===== config.mk =====
export PLATFORM = asap7
export DESIGN_NAME = alu_pipe
export DESIGN_NICKNAME = d
export VERILOG_FILES = /design/src/rtl/alu_pkg.sv /design/src/rtl/alu_mul_iter.sv /design/src/rtl/alu_pipe.sv
export SDC_FILE = /design/constraint.sdc
export NUM_CORES = 1
export LEC_CHECK = 0
export ABC_CLOCK_PERIOD_IN_PS = 566
export BUFFER_PORTS_ARGS = -buffer_cell BUFx2_ASAP7_75t_R
export CAP_MARGIN = 30
export CORE_UTILIZATION = 64
export CORNER = BC
export CTS_BUF_LIST = BUFx4_ASAP7_75t_R
export CTS_CLUSTER_SIZE = 20
export DETAILED_ROUTE_END_ITERATION = 12
export PLACE_DENSITY = 0.94
export SYNTH_ARGS = -nofsm -noshare
export SYNTH_HDL_FRONTEND = slang
export SYNTH_SLANG_ARGS = --single-unit

===== constraint.sdc =====
# times in ps, capacitances in fF
create_clock -name clk -period 566 [get_ports clk]
set_input_delay 28.3 -clock clk [delete_from_list [all_inputs] [get_ports clk]]
set_output_delay 28.3 -clock clk [all_outputs]
set_load 0.5 [all_outputs]

===== src/rtl/alu_pkg.sv =====
// Shared opcodes, flag bit positions and FSM state type for the pipelined ALU.
package alu_pkg;

  localparam logic [3:0] OP_ADD = 4'd0;
  localparam logic [3:0] OP_SUB = 4'd1;
  localparam logic [3:0] OP_AND = 4'd2;
  localparam logic [3:0] OP_OR  = 4'd3;
  localparam logic [3:0] OP_SLL = 4'd4;
  localparam logic [3:0] OP_SRL = 4'd5;
  localparam logic [3:0] OP_SRA = 4'd6;
  localparam logic [3:0] OP_ROL = 4'd7;
  localparam logic [3:0] OP_XOR = 4'd8;
  localparam logic [3:0] OP_SLT = 4'd9;
  localparam logic [3:0] OP_MUL = 4'd10;

  localparam int FZ = 3;
  localparam int FV = 2;
  localparam int FN = 1;
  localparam int FC = 0;

  typedef enum logic {
    IDLE = 1'b0,
    MUL  = 1'b1
  } state_t;

endpackage


===== src/rtl/alu_mul_iter.sv =====
// Shift-and-add multiplier: one multiplicand bit per cycle, DSIZE cycles per product.
module alu_mul_iter #(
  parameter int DSIZE = 16,
  parameter int SHW   = $clog2(DSIZE)
) (
  input  logic             clk,
  input  logic             rst,
  input  logic             clear,
  input  logic             start,
  input  logic [DSIZE-1:0] mcand,
  input  logic [DSIZE-1:0] mplier,
  output logic             busy,
  output logic             done,
  output logic [DSIZE-1:0] product
);

  logic [DSIZE-1:0] mcand_q;
  logic [DSIZE-1:0] mplier_q;
  logic [DSIZE-1:0] acc_q;
  logic [SHW-1:0]   cnt_q;
  logic [DSIZE-1:0] addend;
  logic [DSIZE-1:0] acc_nx;

  assign addend  = mcand_q[cnt_q] ? (mplier_q << cnt_q) : '0;
  assign acc_nx  = acc_q + addend;
  // The completing step's partial product is folded in here so the result
  // is ready at the same edge the last step would have been accumulated.
  assign product = acc_nx;
  assign done    = busy && (cnt_q == SHW'(DSIZE - 1));

  // NOTE: sequential state uses non-blocking assignments so every register
  // samples pre-edge values regardless of statement order.
  always_ff @(posedge clk or posedge rst) begin
    if (rst) begin
      busy     <= 1'b0;
      cnt_q    <= '0;
      acc_q    <= '0;
      mcand_q  <= '0;
      mplier_q <= '0;
    end else if (clear) begin
      busy  <= 1'b0;
      cnt_q <= '0;
      acc_q <= '0;
    end else if (start) begin
      busy     <= 1'b1;
      cnt_q    <= '0;
      acc_q    <= '0;
      mcand_q  <= mcand;
      mplier_q <= mplier;
    end else if (busy) begin
      if (done) begin
        busy  <= 1'b0;
        cnt_q <= '0;
        acc_q <= '0;
      end else begin
        cnt_q <= cnt_q + SHW'(1);
        acc_q <= acc_nx;
      end
    end
  end

endmodule


===== src/rtl/alu_pipe.sv =====
// Registered EX-stage ALU with valid/ready handshakes; single-cycle ops finish
// in one edge, MUL runs iteratively in alu_mul_iter.
module alu_pipe
  import alu_pkg::*;
#(
  parameter int DSIZE = 16,
  parameter int SHW   = $clog2(DSIZE)
) (
  input  logic             clk,
  input  logic             rst,
  input  logic             in_valid,
  output logic             in_ready,
  input  logic [3:0]       op,
  input  logic [DSIZE-1:0] a,
  input  logic [DSIZE-1:0] b,
  input  logic [SHW-1:0]   imm,
  input  logic             flush,
  output logic             out_valid,
  input  logic             out_ready,
  output logic [DSIZE-1:0] out,
  output logic [3:0]       flag
);

  state_t state, state_nx;

  logic             accept;
  logic             single_ld;
  logic             mul_start;
  logic             mul_busy;
  logic             mul_done;
  logic             mul_fire;
  logic [DSIZE-1:0] mul_product;

  logic [DSIZE:0]     sum;
  logic [DSIZE-1:0]   diff;
  logic [2*DSIZE-1:0] rot;
  logic [DSIZE-1:0]   alu_res;
  logic               alu_v;
  logic               alu_c;
  logic [DSIZE-1:0]   ld_val;
  logic [3:0]         ld_flag;

  assign in_ready  = (state == IDLE) && (!out_valid || out_ready) && !flush;
  assign accept    = in_valid && in_ready;
  assign single_ld = accept && (op != OP_MUL);
  assign mul_start = accept && (op == OP_MUL);
  assign mul_fire  = (state == MUL) && mul_done && !flush;

  alu_mul_iter #(.DSIZE(DSIZE), .SHW(SHW)) u_mul (
    .clk     (clk),
    .rst     (rst),
    .clear   (flush),
    .start   (mul_start),
    .mcand   (a),
    .mplier  (b),
    .busy    (mul_busy),
    .done    (mul_done),
    .product (mul_product)
  );

  assign sum  = {1'b0, a} + {1'b0, b};
  assign diff = a - b;
  assign rot  = {a, a} << imm;

  // NOTE: every signal driven here gets a default first, so no path through
  // the case can leave it unassigned and infer a latch.
  always_comb begin
    alu_res = '0;
    alu_v   = 1'b0;
    alu_c   = 1'b0;
    unique case (op)
      OP_ADD: begin
        alu_res = sum[DSIZE-1:0];
        alu_c   = sum[DSIZE];
        alu_v   = (a[DSIZE-1] == b[DSIZE-1]) && (sum[DSIZE-1] != a[DSIZE-1]);
      end
      OP_SUB: begin
        alu_res = diff;
        alu_c   = a < b;
        alu_v   = (a[DSIZE-1] != b[DSIZE-1]) && (diff[DSIZE-1] != a[DSIZE-1]);
      end
      OP_AND:  alu_res = a & b;
      OP_OR:   alu_res = a | b;
      OP_XOR:  alu_res = a ^ b;
      OP_SLL:  alu_res = a << imm;
      OP_SRL:  alu_res = a >> imm;
      OP_SRA:  alu_res = $unsigned($signed(a) >>> imm);
      OP_ROL:  alu_res = rot[2*DSIZE-1:DSIZE];
      OP_SLT:  alu_res = {{(DSIZE-1){1'b0}}, $signed(a) < $signed(b)};
      default: alu_res = '0;
    endcase
  end

  // Accepts only happen in IDLE, so the MUL state alone selects the product.
  assign ld_val        = (state == MUL) ? mul_product : alu_res;
  assign ld_flag[FZ]   = (ld_val == '0);
  assign ld_flag[FV]   = (state == IDLE) && alu_v;
  assign ld_flag[FN]   = ld_val[DSIZE-1];
  assign ld_flag[FC]   = (state == IDLE) && alu_c;

  always_ff @(posedge clk or posedge rst) begin
    if (rst) state <= IDLE;
    else     state <= state_nx;
  end

  always_comb begin
    state_nx = state;
    unique case (state)
      IDLE: if (mul_start) state_nx = MUL;
      MUL:  if (flush || mul_done) state_nx = IDLE;
      default: state_nx = IDLE;
    endcase
  end

  always_ff @(posedge clk or posedge rst) begin
    if (rst) begin
      out_valid <= 1'b0;
      out       <= '0;
      flag      <= '0;
    end else if (flush) begin
      out_valid <= 1'b0;
    end else if (single_ld || mul_fire) begin
      out_valid <= 1'b1;
      out       <= ld_val;
      flag      <= ld_flag;
    end else if (out_ready) begin
      out_valid <= 1'b0;
    end
  end

  a_state_tracks_mul : assert property (
    @(posedge clk) disable iff (rst) ((state == MUL) == mul_busy)
  );

endmodule


# Word level (Yosys, flattened, before mapping)
# Index checks and enable logic that the tools add are counted.
totals:
  reg_bits: 75
  wordCells: 90
op_classes:
  add_sub_neg: 4
  order_cmp: 3
  eq_ne: 16
  n_shift: 5
  n_mux: 25
  bitwise_logic: 5
  reduce_logical: 23
op_table:
  columns: ["op", "n"]
  rows:
  - ["one-hot mux 16 bit (10 select lines)", 1]
  - ["two-way mux 16 bit", 6]
  - ["less-than comparator 16 bit", 2]
  - ["<< shifter 16 x 4 -> 16 bit", 2]
  - ["<< shifter 32 x 4 -> 32 bit", 1]
  - ["adder 16 x 16 -> 17 bit", 1]
  - ["adder 16 bit", 1]
  - ["bitwise AND 16 bit", 1]
  - ["== test 4 x 3 -> 1 bit (second input constant)", 4]
  - ["== test 4 bit (second input constant)", 4]
  - ["logical NOT 16 bit", 1]
  - ["two-way mux 4 bit", 4]
  - ["bitwise OR 16 bit", 1]
  - ["right shift 16 x 4 -> 16 bit", 1]
  - [">>> shifter 16 x 4 -> 16 bit", 1]
  - ["subtractor 16 bit", 1]
  - ["XOR 16 bit", 1]
  - ["logical AND 1 bit", 12]
  - ["two-way mux 1 bit", 10]
  - ["== test 4 x 2 -> 1 bit (second input constant)", 2]
  - ["one-hot mux 1 bit (2 select lines)", 3]
  - ["nonzero test 3 bit", 2]
  - ["less-than comparator 4 x 5 -> 1 bit (second input constant)", 1]
  - ["adder 4 x 1 -> 4 bit (second input constant)", 1]
  - ["other kinds (10)", 17]

# Longest topological paths before layout
# Gate-level depths: netlist of the first run.
logic_depth:
  ltp_word: 9
  mapped_depth: 17
  mapped_depth_nobuf: 15

# By module
# A second synthesis of the first run with hierarchy kept.
hier_totals:
  hier_cells: 1292
  hier_area_um2: 151.457
modules_own_cells:
  columns: ["mod", "n_inst", "cells_per_inst", "area_per_inst_um2", "seq_area_each_um2"]
  rows:
  - ["alu_pipe", 1, 794, 87.203, 7.961]
  - ["alu_mul_iter", 1, 498, 64.254, 20.091]

# Worst setup path before layout of the first run
# Ideal clock, no wire load.
synth_path:
  path_type: "register to register"
  from: "register u_mul.cnt_q[1]"
  to: "register flag[3]"
  setup_ps: 14.9
  arrival_time_ps: 422.0
  path_slack_ps: 129.1
  path_stages_with_launch: 18
  path_cell_list: "DFFASRHQNx1 > BUFx12f > BUFx6f > BUFx4f > BUFx3 > AND5x2 > NAND2x1 > FAx1 > OAI21x1 > MAJx2 > OA22x2 > AOI211x1 > OA211x2 > AO211x2 > AND4x1 > AND5x1 > AND5x1 > AO32x2"
synth_between:
  elab_chain_len: 6
  word_cells_on_any_way: 13
  classes_between: "add/sub: 1; eq/ne: 1; shift: 1; mux: 4; reduce/logical: 6"
synth_rtl:
  columns: ["item", "line", "rtl"]
  rows:
  - ["from (decl)", "alu_mul_iter.sv:20", "logic [SHW-1:0] cnt_q;"]
  - ["from (signal assigned)", "alu_mul_iter.sv:56", "cnt_q <= cnt_q + SHW'(1);"]
  - ["binary-select mux 1 bit (select 4 bit) / == test 4 bit (equally long branches)", "alu_mul_iter.sv:24, alu_mul_iter.sv:29", null]
  - ["two-way mux 1 bit (implied by the code) / logical AND 1 bit (equally long branches)", "alu_mul_iter.sv:24, alu_mul_iter.sv:29", null]
  - ["two-way mux 16 bit / logical AND 1 bit (equally long branches)", "alu_mul_iter.sv:24, alu_pipe.sv:47", null]
  - ["adder 16 bit / logical AND 1 bit (equally long branches)", "alu_mul_iter.sv:25, alu_pipe.sv:47", null]
  - ["two-way mux 16 bit / logical OR 1 bit (equally long branches)", "alu_pipe.sv:95, alu_pipe.sv:122", null]
  - ["logical NOT 16 bit / AND reduction 2 bit (equally long branches)", null, null]
  - ["to (signal assigned)", "alu_pipe.sv:125", "flag <= ld_flag;"]
  - ["to (decl)", "alu_pipe.sv:21", "output logic [3:0] flag"]
# Parallel ways exist; a longest one is shown, timed or not. The select of a mux whose other input is x is not followed.
# A chain may end at the register's enable or synchronous reset.

# Worst setup path after layout of the first run
# Same ends and word-level chain as after synthesis.

==> metrics.json, run 1 <==
{
  "cts": {
    "cts_buffers": 9,
    "tritoncts": "built",
    "worstSkewPairLatency_ps": 51,
    "clock_sink_count": 74,
    "cts_hold_repair.buffers": 5,
    "cts-root-to-sink-buffers": 2,
    "cts_htree_levels": 3,
    "cts-root-buf": "BUFx4_ASAP7_75t_R",
    "postCtsSetupBuffers": 0,
    "post_cts_resized": 0,
    "clk_pin_slew_worst_setup_hold_paths_ps": 23
  },
  "global_route": {
    "grt_pass1_vias": 11320,
    "overflow": 0,
    "grt_pass1_wl_um": 5939,
    "maximum_number_of_pins_on_one_net_before_global_route_repair": 52,
    "gr-usage-all-layers_pct": 15.12
  },
  "floorplan": {
    "die_footprint_um2": 308.7,
    "core-area_um2": 238.5,
    "die_height_um": 17.57,
    "x_dimension_of_the_die_um": 17.57,
    "io_pins": 67,
    "initial_core_util_pct": 65.06,
    "number_of_placement_rows": 57
  },
  "critical_path": {
    "r2r_slack_ps": 98,
    "cell_mode_on_critical_path": "AND5x1_ASAP7_75t_R",
    "r2r_start": "u_mul.cnt_q[1]",
    "critical_path.startpoint_type": "register",
    "max_stage_delay_ps": 48,
    "rr_worst_depth": 16,
    "cells_along_the_critical_path": "BUFx3, INVx4, AOI21x1, AND5x2, NAND2x1, FAx1, OAI21x1, MAJx2, OA22x2, AOI211x1, OA21x2, OA31x2, AND4x1, AND5x1, AND5x1, AO32x2",
    "cp_top_delay_family": "compound AO/OA/AOI/OAI gates",
    "timing.critical_path.buf_inv": 2,
    "critPathCapture": "flag[3]",
    "critical_path_required_ps": 602,
    "critical_path_cell_count": 16,
    "arrival_ps": 504,
    "critical_path.reg2reg.endpoint": "flag[3]",
    "critical-path-slowest-cell": "DFFASRHQNx1_ASAP7_75t_R",
    "critical_path.startpoint": "u_mul.cnt_q[1]",
    "timing.critical_path.fanout_max": 25,
    "worstSetupPathType": "register to register",
    "timing.critical_path.to_type": "register"
  },
  "finish": {
    "syn2layout_area_growth_pct": 3.711,
    "final_layout_size_suffix_gt1_share_pct": 41.84,
    "layout.cell_area.non_filler_um2": 160.9,
    "fillCellCount": 1209,
    "net_count_final": 1427,
    "antennaDiodeCount": 0
  },
  "placed_design": {
    "pre_cts_ws_ps": 108.7,
    "hpwl_um": 3095,
    "io_buffers": 66,
    "dpl_cell_area_um2": 158.7,
    "gp_congestion": 0.6395
  },
  "sta": {
    "largest_clock_skew_in_the_final_design_ps": 4.389,
    "timing.setup.tns_ps": 0,
    "max_freq_mhz": 2138,
    "period_minus_slack_ps": 467.6,
    "fin_ws_ps": 98.38,
    "holdWs_ps": 2.330,
    "report.final.hold_viol_count": 0,
    "report.final.slew_viol_count": 0,
    "unrepaired_setup_endpoints_after_global_routing": "false",
    "setup_viol": 0,
    "post-route-period-util_pct": 82.62,
    "tightestPinTransition_ps": 144.7,
    "slew_headroom_pct": 54.79
  },
  "synthesis": {
    "postSynthCellCount": 1319,
    "ys_async_sr_fraction_pct": 100.0,
    "ys_dominant_reg_cell": "DFFASRHQNx1_ASAP7_75t_R",
    "post_synth_num_cell_types": 50,
    "synth-seq-cells": 74,
    "post_synthesis_sequential_area_ratio_pct": 18.08,
    "avgSynthCellArea_um2": 0.1176,
    "ys_warn_count": 1,
    "netlist_area_um2": 155.2
  },
  "power_and_ir_drop": {
    "combPwrFrac_pct": 59.9,
    "power.switching_uw": 370.6,
    "maximum_vdd_drop_uv": 2416,
    "power.density_mw_per_mm2": 5357,
    "intPower_uw": 491.5,
    "total_leakage_power_nw": 98.60,
    "seq_power_share_pct": 24.7,
    "netSwitchingFraction_pct": 42.98,
    "power_uw": 862.1,
    "share_clk_of_total_power_pct": 15.4
  },
  "routing": {
    "dr.first_iter.drc_count": 539,
    "detail_route.drc_violations": 0,
    "wl_m4_um": 762,
    "topRoutingLayerUsed": "M6",
    "drt_pass1_iterations": 4,
    "wirelength_m2_um": 1161,
    "detail-route-antenna-nets": 0,
    "m3RoutedLength_um": 1930,
    "total_via_count_after_detailed_routing": 13510,
    "drt-total-wl_um": 3959,
    "vias_per_cell": 9.015,
    "wire_per_inst_um": 2.643
  },
  "run_status": {
    "status": "complete, no violations"
  },
  "job": {
    "cap_viol_max_count": 0
  },
  "hold_path": {
    "min_path_type": "input pin to register"
  }
}
-- final cells by class --
class / count / area [µm²] / area share, %
flip-flops and latches: 74 / 28.05 / 17.43
repair buffers: 85 / 6.371 / 3.959
clock inverters: 7 / 0.8456 / 0.5255
clock buffers: 9 / 0.9185 / 0.5708
multi-input cells: 1024 / 113.2 / 70.37
tie cells: 74 / 3.237 / 2.011
inverters: 111 / 4.943 / 3.071
well taps: 114 / 3.324 / 2.066
-- sequential cells by signal, indices dropped and copies added, names as in the netlist --
| register | count |
|---|---|
| out | 15 |
| out_valid | 1 |
| u_mul.mplier_q | 16 |
| u_mul.busy | 1 |
| u_mul.mcand_q | 16 |
| u_mul.cnt_q | 4 |
| state | 1 |
| u_mul.acc_q | 16 |
| flag | 4 |
-- worst reg2reg max path, stage by stage, from the launching register on --
cell and delay (ps):
DFFASRHQNx1_ASAP7_75t_R 48, BUFx3_ASAP7_75t_R 33, INVx4_ASAP7_75t_R 21, AOI21x1_ASAP7_75t_R 25, AND5x2_ASAP7_75t_R 40, NAND2x1_ASAP7_75t_R 14
FAx1_ASAP7_75t_R 33, OAI21x1_ASAP7_75t_R 16, MAJx2_ASAP7_75t_R 22, OA22x2_ASAP7_75t_R 19, AOI211x1_ASAP7_75t_R 29, OA21x2_ASAP7_75t_R 29
OA31x2_ASAP7_75t_R 22, AND4x1_ASAP7_75t_R 22, AND5x1_ASAP7_75t_R 30, AND5x1_ASAP7_75t_R 30, AO32x2_ASAP7_75t_R 21
-- power by group through the flow --
stage,logic (mW),registers (mW),clock network (mW)
after global placement,0.500,0.217,0
after floorplan,0.446,0.214,0
after global routing,0.531,0.214,0.138
after CTS,0.509,0.213,0.132
after detailed placement,0.507,0.217,0
final,0.517,0.213,0.133
-- cell usage in the layout (no fill, tap or decap), drive strengths merged, types with 32 or more instances in the layout --
| cell | Yosys | layout |
|---|---|---|
| AO21 | 106 | 106 |
| DFFASRHQN | 74 | 74 |
| OA21 | 103 | 103 |
| OA211 | 109 | 109 |
| NOR2 | 45 | 45 |
| AND3 | 47 | 47 |
| NAND2 | 104 | 104 |
| XNOR2 | 53 | 53 |
| OAI21 | 33 | 33 |
| INV | 111 | 117 |
| BUF | 109 | 94 |
| MAJ | 32 | 32 |
| OR3 | 65 | 65 |
| TIEHI | 1 | 74 |
| OR2 | 51 | 51 |
| AND2 | 73 | 73 |
-- cell usage after synthesis, types with 6 or more instances --
library cell | count | area [µm²]
OAI22x1_ASAP7_75t_R | 11 | 1.604
INVx1_ASAP7_75t_R | 109 | 4.768
AOI21x1_ASAP7_75t_R | 26 | 3.033
AO21x1_ASAP7_75t_R | 105 | 9.185
NAND2x1_ASAP7_75t_R | 104 | 9.098
NOR2x1_ASAP7_75t_R | 45 | 3.937
XNOR2x2_ASAP7_75t_R | 51 | 8.179
AO32x1_ASAP7_75t_R | 18 | 2.100
NOR3x1_ASAP7_75t_R | 7 | 1.123
OR3x1_ASAP7_75t_R | 65 | 5.686
XOR2x2_ASAP7_75t_R | 14 | 2.245
AND2x2_ASAP7_75t_R | 71 | 6.211
OA211x2_ASAP7_75t_R | 109 | 12.71
BUFx2_ASAP7_75t_R | 95 | 6.926
OAI21x1_ASAP7_75t_R | 33 | 3.849
MAJx2_ASAP7_75t_R | 32 | 4.199
AOI211x1_ASAP7_75t_R | 8 | 1.400
OA21x2_ASAP7_75t_R | 103 | 10.51
AND3x1_ASAP7_75t_R | 47 | 4.112
AOI221x1_ASAP7_75t_R | 10 | 2.041
OR4x1_ASAP7_75t_R | 14 | 1.429
OA22x2_ASAP7_75t_R | 7 | 1.021
DFFASRHQNx1_ASAP7_75t_R | 74 | 28.05
OR2x2_ASAP7_75t_R | 51 | 4.461
AO22x1_ASAP7_75t_R | 10 | 1.312
AO211x2_ASAP7_75t_R | 12 | 2.799
BUFx6f_ASAP7_75t_R | 6 | 0.8748
AND4x1_ASAP7_75t_R | 9 | 0.9185
AO221x1_ASAP7_75t_R | 16 | 2.333
-- per-layer routing --
layer  track usage (%)  up-vias
M1                   -     4797
M2               35.76     7088
M3               30.55     1477
M4               4.747      137
M5               2.616        6
M6                   0        0
M7                   0        -
-- metrics by stage --
step / instances / util, %
finish: 1498 / 67.47
floorplan: 1392 / -
global placement: 1475 / 66.52
detailed placement: 1475 / 66.52
CTS: 1496 / 67.41
global route: 1498 / 67.47
-- how the worst min path moves through the flow --
stage	endpoint	cells after the start	slack, ps	start
finish	u_mul.mcand_q[12]	2	2	a[12]
global route	u_mul.mcand_q[12]	2	0.3	a[12]
CTS	u_mul.mplier_q[6]	2	0.01	b[6]
detailed placement	flag[0]	1	40	flag[0]
global placement	flag[0]	1	39	flag[0]
floorplan	u_mul.busy	1	22	flush
-- cells by family after synthesis --
family / Yosys count / synth area share, %
compound gates: 495 / 37.85
buf+inv: 220 / 8.917
flops: 74 / 18.08
simple gates: 427 / 25.09
other cells: 1 / 0.02819
xor+xnor: 67 / 6.944
fa+ha+maj: 35 / 3.101
Power figures use the tool's default switching activity.
==> run 2: changes to the inputs <==
- ABC_AREA: not set -> 1
- ABC_CLOCK_PERIOD_IN_PS: 566 -> 480
- clock period: 566 -> 480 ps (I/O delays scaled with it)
==> metrics.json, run 2 <==
{
  "run_status": {
    "status": "complete, no violations"
  },
  "critical_path": {
    "rr_worst_depth": {"value": 18, "change": "+2"},
    "cells_along_the_critical_path": "BUFx3, NOR2x1, OAI21x1, AOI21x1, OAI21x1, NAND2x2, NAND2x1, NAND2x1, NAND2x1, NOR2x1, NAND2x1, NOR2x1, NAND2x1, NAND3x1, NAND2x1, AOI21x1, NOR2x1, AO21x2",
    "arrival": {"value": 473, "unit": "ps", "change": "-31 ps"},
    "max_stage_delay": {"value": 70, "unit": "ps", "change": "+22 ps"},
    "critical_path.startpoint": "u_mul.cnt_q[0]",
    "critical_path.startpoint_type": "register",
    "timing.critical_path.fanout_max": {"value": 25, "change": "unchanged"},
    "r2r_start": "u_mul.cnt_q[0]",
    "timing.critical_path.to_type": "register",
    "critical-path-slowest-cell": "DFFASRHQNx1_ASAP7_75t_R",
    "cell_mode_on_critical_path": "NAND2x1_ASAP7_75t_R",
    "critical_path_required": {"value": 517, "unit": "ps", "change": "-85 ps"},
    "worstSetupPathType": "register to register"
  },
  "global_route": {
    "gr-usage-all-layers": {"value": 15.38, "unit": "%", "change": "+0.26 points"},
    "overflow": {"value": 0, "change": "unchanged"},
    "maximum_number_of_pins_on_one_net_before_global_route_repair": {"value": 67, "change": "+29%"},
    "grt_pass1_wl": {"value": 6406, "unit": "µm", "change": "+7.9%"},
    "grt_pass1_vias": {"value": 12600, "change": "+11%"}
  },
  "synthesis": {
    "netlist_area": {"value": 165.5, "unit": "µm²", "change": "+6.6%"},
    "post_synth_num_cell_types": {"value": 42, "change": "-16%"},
    "yosysTopAreaCell": "DFFASRHQNx1_ASAP7_75t_R",
    "post_synthesis_sequential_area_ratio": {"value": 16.95, "unit": "%", "change": "-1.1 points"},
    "synth_top_area_share": {"value": 16.95, "unit": "%", "change": "-1.1 points"},
    "avgSynthCellArea": {"value": 0.1081, "unit": "µm²", "change": "-8.1%"},
    "most_repeated_cell_in_the_gate_level_netlist_after_synthesis": "NOR2x1_ASAP7_75t_R",
    "ys_warn_count": {"value": 1, "change": "unchanged"},
    "synth_common_cells": "NOR2x1_ASAP7_75t_R, NAND2x1_ASAP7_75t_R, INVx1_ASAP7_75t_R, OAI21x1_ASAP7_75t_R, AOI21x1_ASAP7_75t_R",
    "ys_async_sr_fraction": {"value": 100.0, "unit": "%", "change": "unchanged"},
    "ys_dominant_reg_cell": "DFFASRHQNx1_ASAP7_75t_R",
    "synth-seq-cells": {"value": 74, "change": "unchanged"},
    "postSynthCellCount": {"value": 1530, "change": "+16%"},
    "netlist_top_cells_area": "DFFASRHQNx1_ASAP7_75t_R, NOR2x1_ASAP7_75t_R, NAND2x1_ASAP7_75t_R"
  },
  "finish": {
    "layout_top_registers": "u_mul.acc_q x16, u_mul.mcand_q x16, u_mul.mplier_q x16",
    "antennaDiodeCount": {"value": 0, "change": "unchanged"},
    "syn2layout_area_growth_pct": 7.464,
    "net_count_final": {"value": 1708, "change": "+20%"},
    "finish.utilization": {"value": 69.60, "unit": "%", "change": "+2.1 points"},
    "final_layout_size_suffix_gt1_share": {"value": 18.74, "unit": "%", "change": "-23 points"},
    "most_common_cell_after_layout_fill_and_taps_aside": "NOR2x1_ASAP7_75t_R",
    "mostFrequentLayoutCells": "NOR2x1_ASAP7_75t_R, NAND2x1_ASAP7_75t_R, INVx1_ASAP7_75t_R"
  },
  "sta": {
    "period_minus_slack": {"value": 436.1, "unit": "ps", "change": "-31.49 ps"},
    "max_freq": {"value": 2293, "unit": "MHz", "change": "+7.2%"},
    "report.final.hold_viol_count": {"value": 0, "change": "unchanged"},
    "unrepaired_setup_endpoints_after_global_routing": "false",
    "fin_ws": {"value": 43.87, "unit": "ps", "change": "-54.51 ps"},
    "setup_viol": {"value": 0, "change": "unchanged"},
    "tightestPinTransition": {"value": 225.9, "unit": "ps", "change": "+81.28 ps"},
    "timing.setup.tns": {"value": 0, "unit": "ps", "change": "unchanged"},
    "holdWs": {"value": 1.530, "unit": "ps", "change": "-0.8002 ps"},
    "post-route-period-util": {"value": 90.86, "unit": "%", "change": "+8.2 points"},
    "largest_clock_skew_in_the_final_design": {"value": 4.747, "unit": "ps", "change": "+0.3585 ps"},
    "report.final.slew_viol_count": {"value": 0, "change": "unchanged"},
    "slew_headroom": {"value": 29.39, "unit": "%", "change": "-25 points"}
  },
  "hold_path": {
    "min_path_type": "input pin to register",
    "timing.hold.worst_path_depth": {"value": 3, "change": "+1"},
    "timing.hold.worst.start": "b[3]"
  },
  "power_and_ir_drop": {
    "power.density": {"value": 6107, "unit": "mW/mm²", "change": "+14%"},
    "total_leakage_power": {"value": 102.7, "unit": "nW", "change": "+4.2%"},
    "maximum_vdd_drop": {"value": 2792, "unit": "µV", "change": "+16%"},
    "combPwrFrac": {"value": 59.2, "unit": "%", "change": "-0.7 points"},
    "netSwitchingFraction": {"value": 50.77, "unit": "%", "change": "+7.8 points"},
    "power.switching": {"value": 551.3, "unit": "µW", "change": "+49%"},
    "intPower": {"value": 534.5, "unit": "µW", "change": "+8.8%"},
    "share_clk_of_total_power": {"value": 15.2, "unit": "%", "change": "-0.2 points"},
    "seq_power_share": {"value": 25.6, "unit": "%", "change": "+0.9 points"},
    "power": {"value": 1.086, "unit": "mW", "change": "+26%"}
  },
  "placed_design": {
    "io_buffers": {"value": 66, "change": "unchanged"},
    "pre_cts_ws": {"value": 57.51, "unit": "ps", "change": "-51.17 ps"},
    "gp_congestion": {"value": 0.6710, "change": "+4.9%"},
    "hpwl": {"value": 3284, "unit": "µm", "change": "+6.1%"}
  },
  "floorplan": {
    "die_height": {"value": 18.08, "unit": "µm", "change": "+2.9%"},
    "die_footprint": {"value": 326.9, "unit": "µm²", "change": "+5.9%"},
    "number_of_placement_rows": {"value": 59, "change": "+3.5%"},
    "initial_core_util": {"value": 64.77, "unit": "%", "change": "-0.29 points"},
    "core-area": {"value": 255.5, "unit": "µm²", "change": "+7.1%"},
    "io_pins": {"value": 67, "change": "unchanged"},
    "x_dimension_of_the_die": {"value": 18.08, "unit": "µm", "change": "+2.9%"}
  },
  "job": {
    "cap_viol_max_count": {"value": 0, "change": "unchanged"}
  },
  "routing": {
    "detail_route.drc_violations": {"value": 0, "change": "unchanged"},
    "wire_per_inst": {"value": 2.331, "unit": "µm", "change": "-12%"},
    "wl_m4": {"value": 571, "unit": "µm", "change": "-25%"},
    "detail-route-antenna-nets": {"value": 0, "change": "unchanged"},
    "vias_per_cell": {"value": 7.891, "change": "-12%"},
    "drt_pass1_iterations": {"value": 4, "change": "unchanged"},
    "drt-total-wl": {"value": 4156, "unit": "µm", "change": "+5.0%"},
    "m3RoutedLength": {"value": 2198, "unit": "µm", "change": "+14%"},
    "total_via_count_after_detailed_routing": {"value": 14070, "change": "+4.2%"},
    "wirelength_m2": {"value": 1189, "unit": "µm", "change": "+2.4%"},
    "dr.first_iter.drc_count": {"value": 323, "change": "-40%"}
  },
  "cts": {
    "clk_pin_slew_worst_setup_hold_paths": {"value": 23, "unit": "ps", "change": "about the same"},
    "tritoncts": "built",
    "postCtsSetupBuffers": {"value": 0, "change": "unchanged"},
    "cts_buffers": {"value": 9, "change": "unchanged"},
    "cts-root-to-sink-buffers": {"value": 2, "change": "unchanged"},
    "cts-root-buf": "BUFx4_ASAP7_75t_R",
    "clock_sink_count": {"value": 74, "change": "unchanged"},
    "worstSkewPairLatency": {"value": 52, "unit": "ps", "change": "about the same"},
    "cts_htree_levels": {"value": 3, "change": "unchanged"}
  }
}
==> run 2: cell count changes after synthesis, moves of 28 or more <==
cell / delta
MAJx2_ASAP7_75t_R: -28
XNOR2x2_ASAP7_75t_R: -45
BUFx2_ASAP7_75t_R: -28
NAND2x1_ASAP7_75t_R: +112
OA211x2_ASAP7_75t_R: -103
INVx1_ASAP7_75t_R: +80
AOI21x1_ASAP7_75t_R: +115
OR2x2_ASAP7_75t_R: -45
OR3x1_ASAP7_75t_R: -63
OA21x2_ASAP7_75t_R: -66
NOR2x1_ASAP7_75t_R: +200
OAI21x1_ASAP7_75t_R: +121
==> run 2: per-layer routing <==
metal | GRT usage [%] | vias to the layer above | part of all wire (%)
M1 | - | 5195 | -
M2 | 32.43 | 7427 | 29
M3 | 33.85 | 1280 | 53
M5 | 4.907 | 3 | 4.6
M4 | 3.336 | 165 | 14
M6 | 0 | 0 | 0.072
M7 | 0 | - | 0
==> run 2: path summary, 6_finish.rpt <==
kind                            slack (ps)           endpoint
worst min register to register          41             out[1]
worst max register to register          44            flag[1]
min in group asynchronous                6            out[13]
max in group asynchronous              362     u_mul.cnt_q[3]
worst min-delay path                     2  u_mul.mplier_q[3]
worst max-delay path                    44            flag[1]
==> run 2: cells by family after synthesis <==
| family | after synthesis | share of synthesized area, % |
|---|---|---|
| buffers and inverters | 275 | 9.067 |
| XOR/XNOR | 30 | 2.917 |
| AO/OA/AOI/OAI | 518 | 34.82 |
| other | 1 | 0.02643 |
| flip-flops | 74 | 16.95 |
| adder cells (fa/ha/maj) | 7 | 0.6873 |
| AND/OR/NAND/NOR | 625 | 35.53 |
==> run 2: critical path, delay by kind of cell (launching register included) <==
kind,cells,cell delay [ps]
flops,1,70
simple gates,12,215
buf+inv,1,45
compound gates,5,82
==> run 2: cell type report <==
class,instances,area [µm²]
fill,1179,77.67
inverter,198,8.908
sequential,74,28.05
clock inverter,7,1.356
timing repair buffer,123,9.521
multi-input combinational,1180,122.4
tie,74,3.237
clock buffer,9,0.9185
tap,118,3.441
==> run 2: per-stage QoR <==
stage                     instances  area [µm²]
after global routing           1783       177.8
after detailed placement       1731       172.7
final                          1783       177.8
after global placement         1731       172.7
after floorplan                1603       168.7
after CTS                      1781       177.4
==> run 2: power by group through the flow <==
| stage | combinational [mW] | sequential, mW | clock, mW |
|---|---|---|---|
| after global placement | 0.616 | 0.280 | 0 |
| after detailed placement | 0.626 | 0.281 | 0 |
| after CTS | 0.634 | 0.276 | 0.163 |
| after global routing | 0.666 | 0.279 | 0.172 |
| final | 0.643 | 0.278 | 0.165 |
| after floorplan | 0.553 | 0.268 | 0 |
==> run 2: what timing repair did <==
item                                   in CTS  in global routing
resized for setup                           0                  0
endpoints found under the hold margin      34                  1
hold buffers                               34                  1
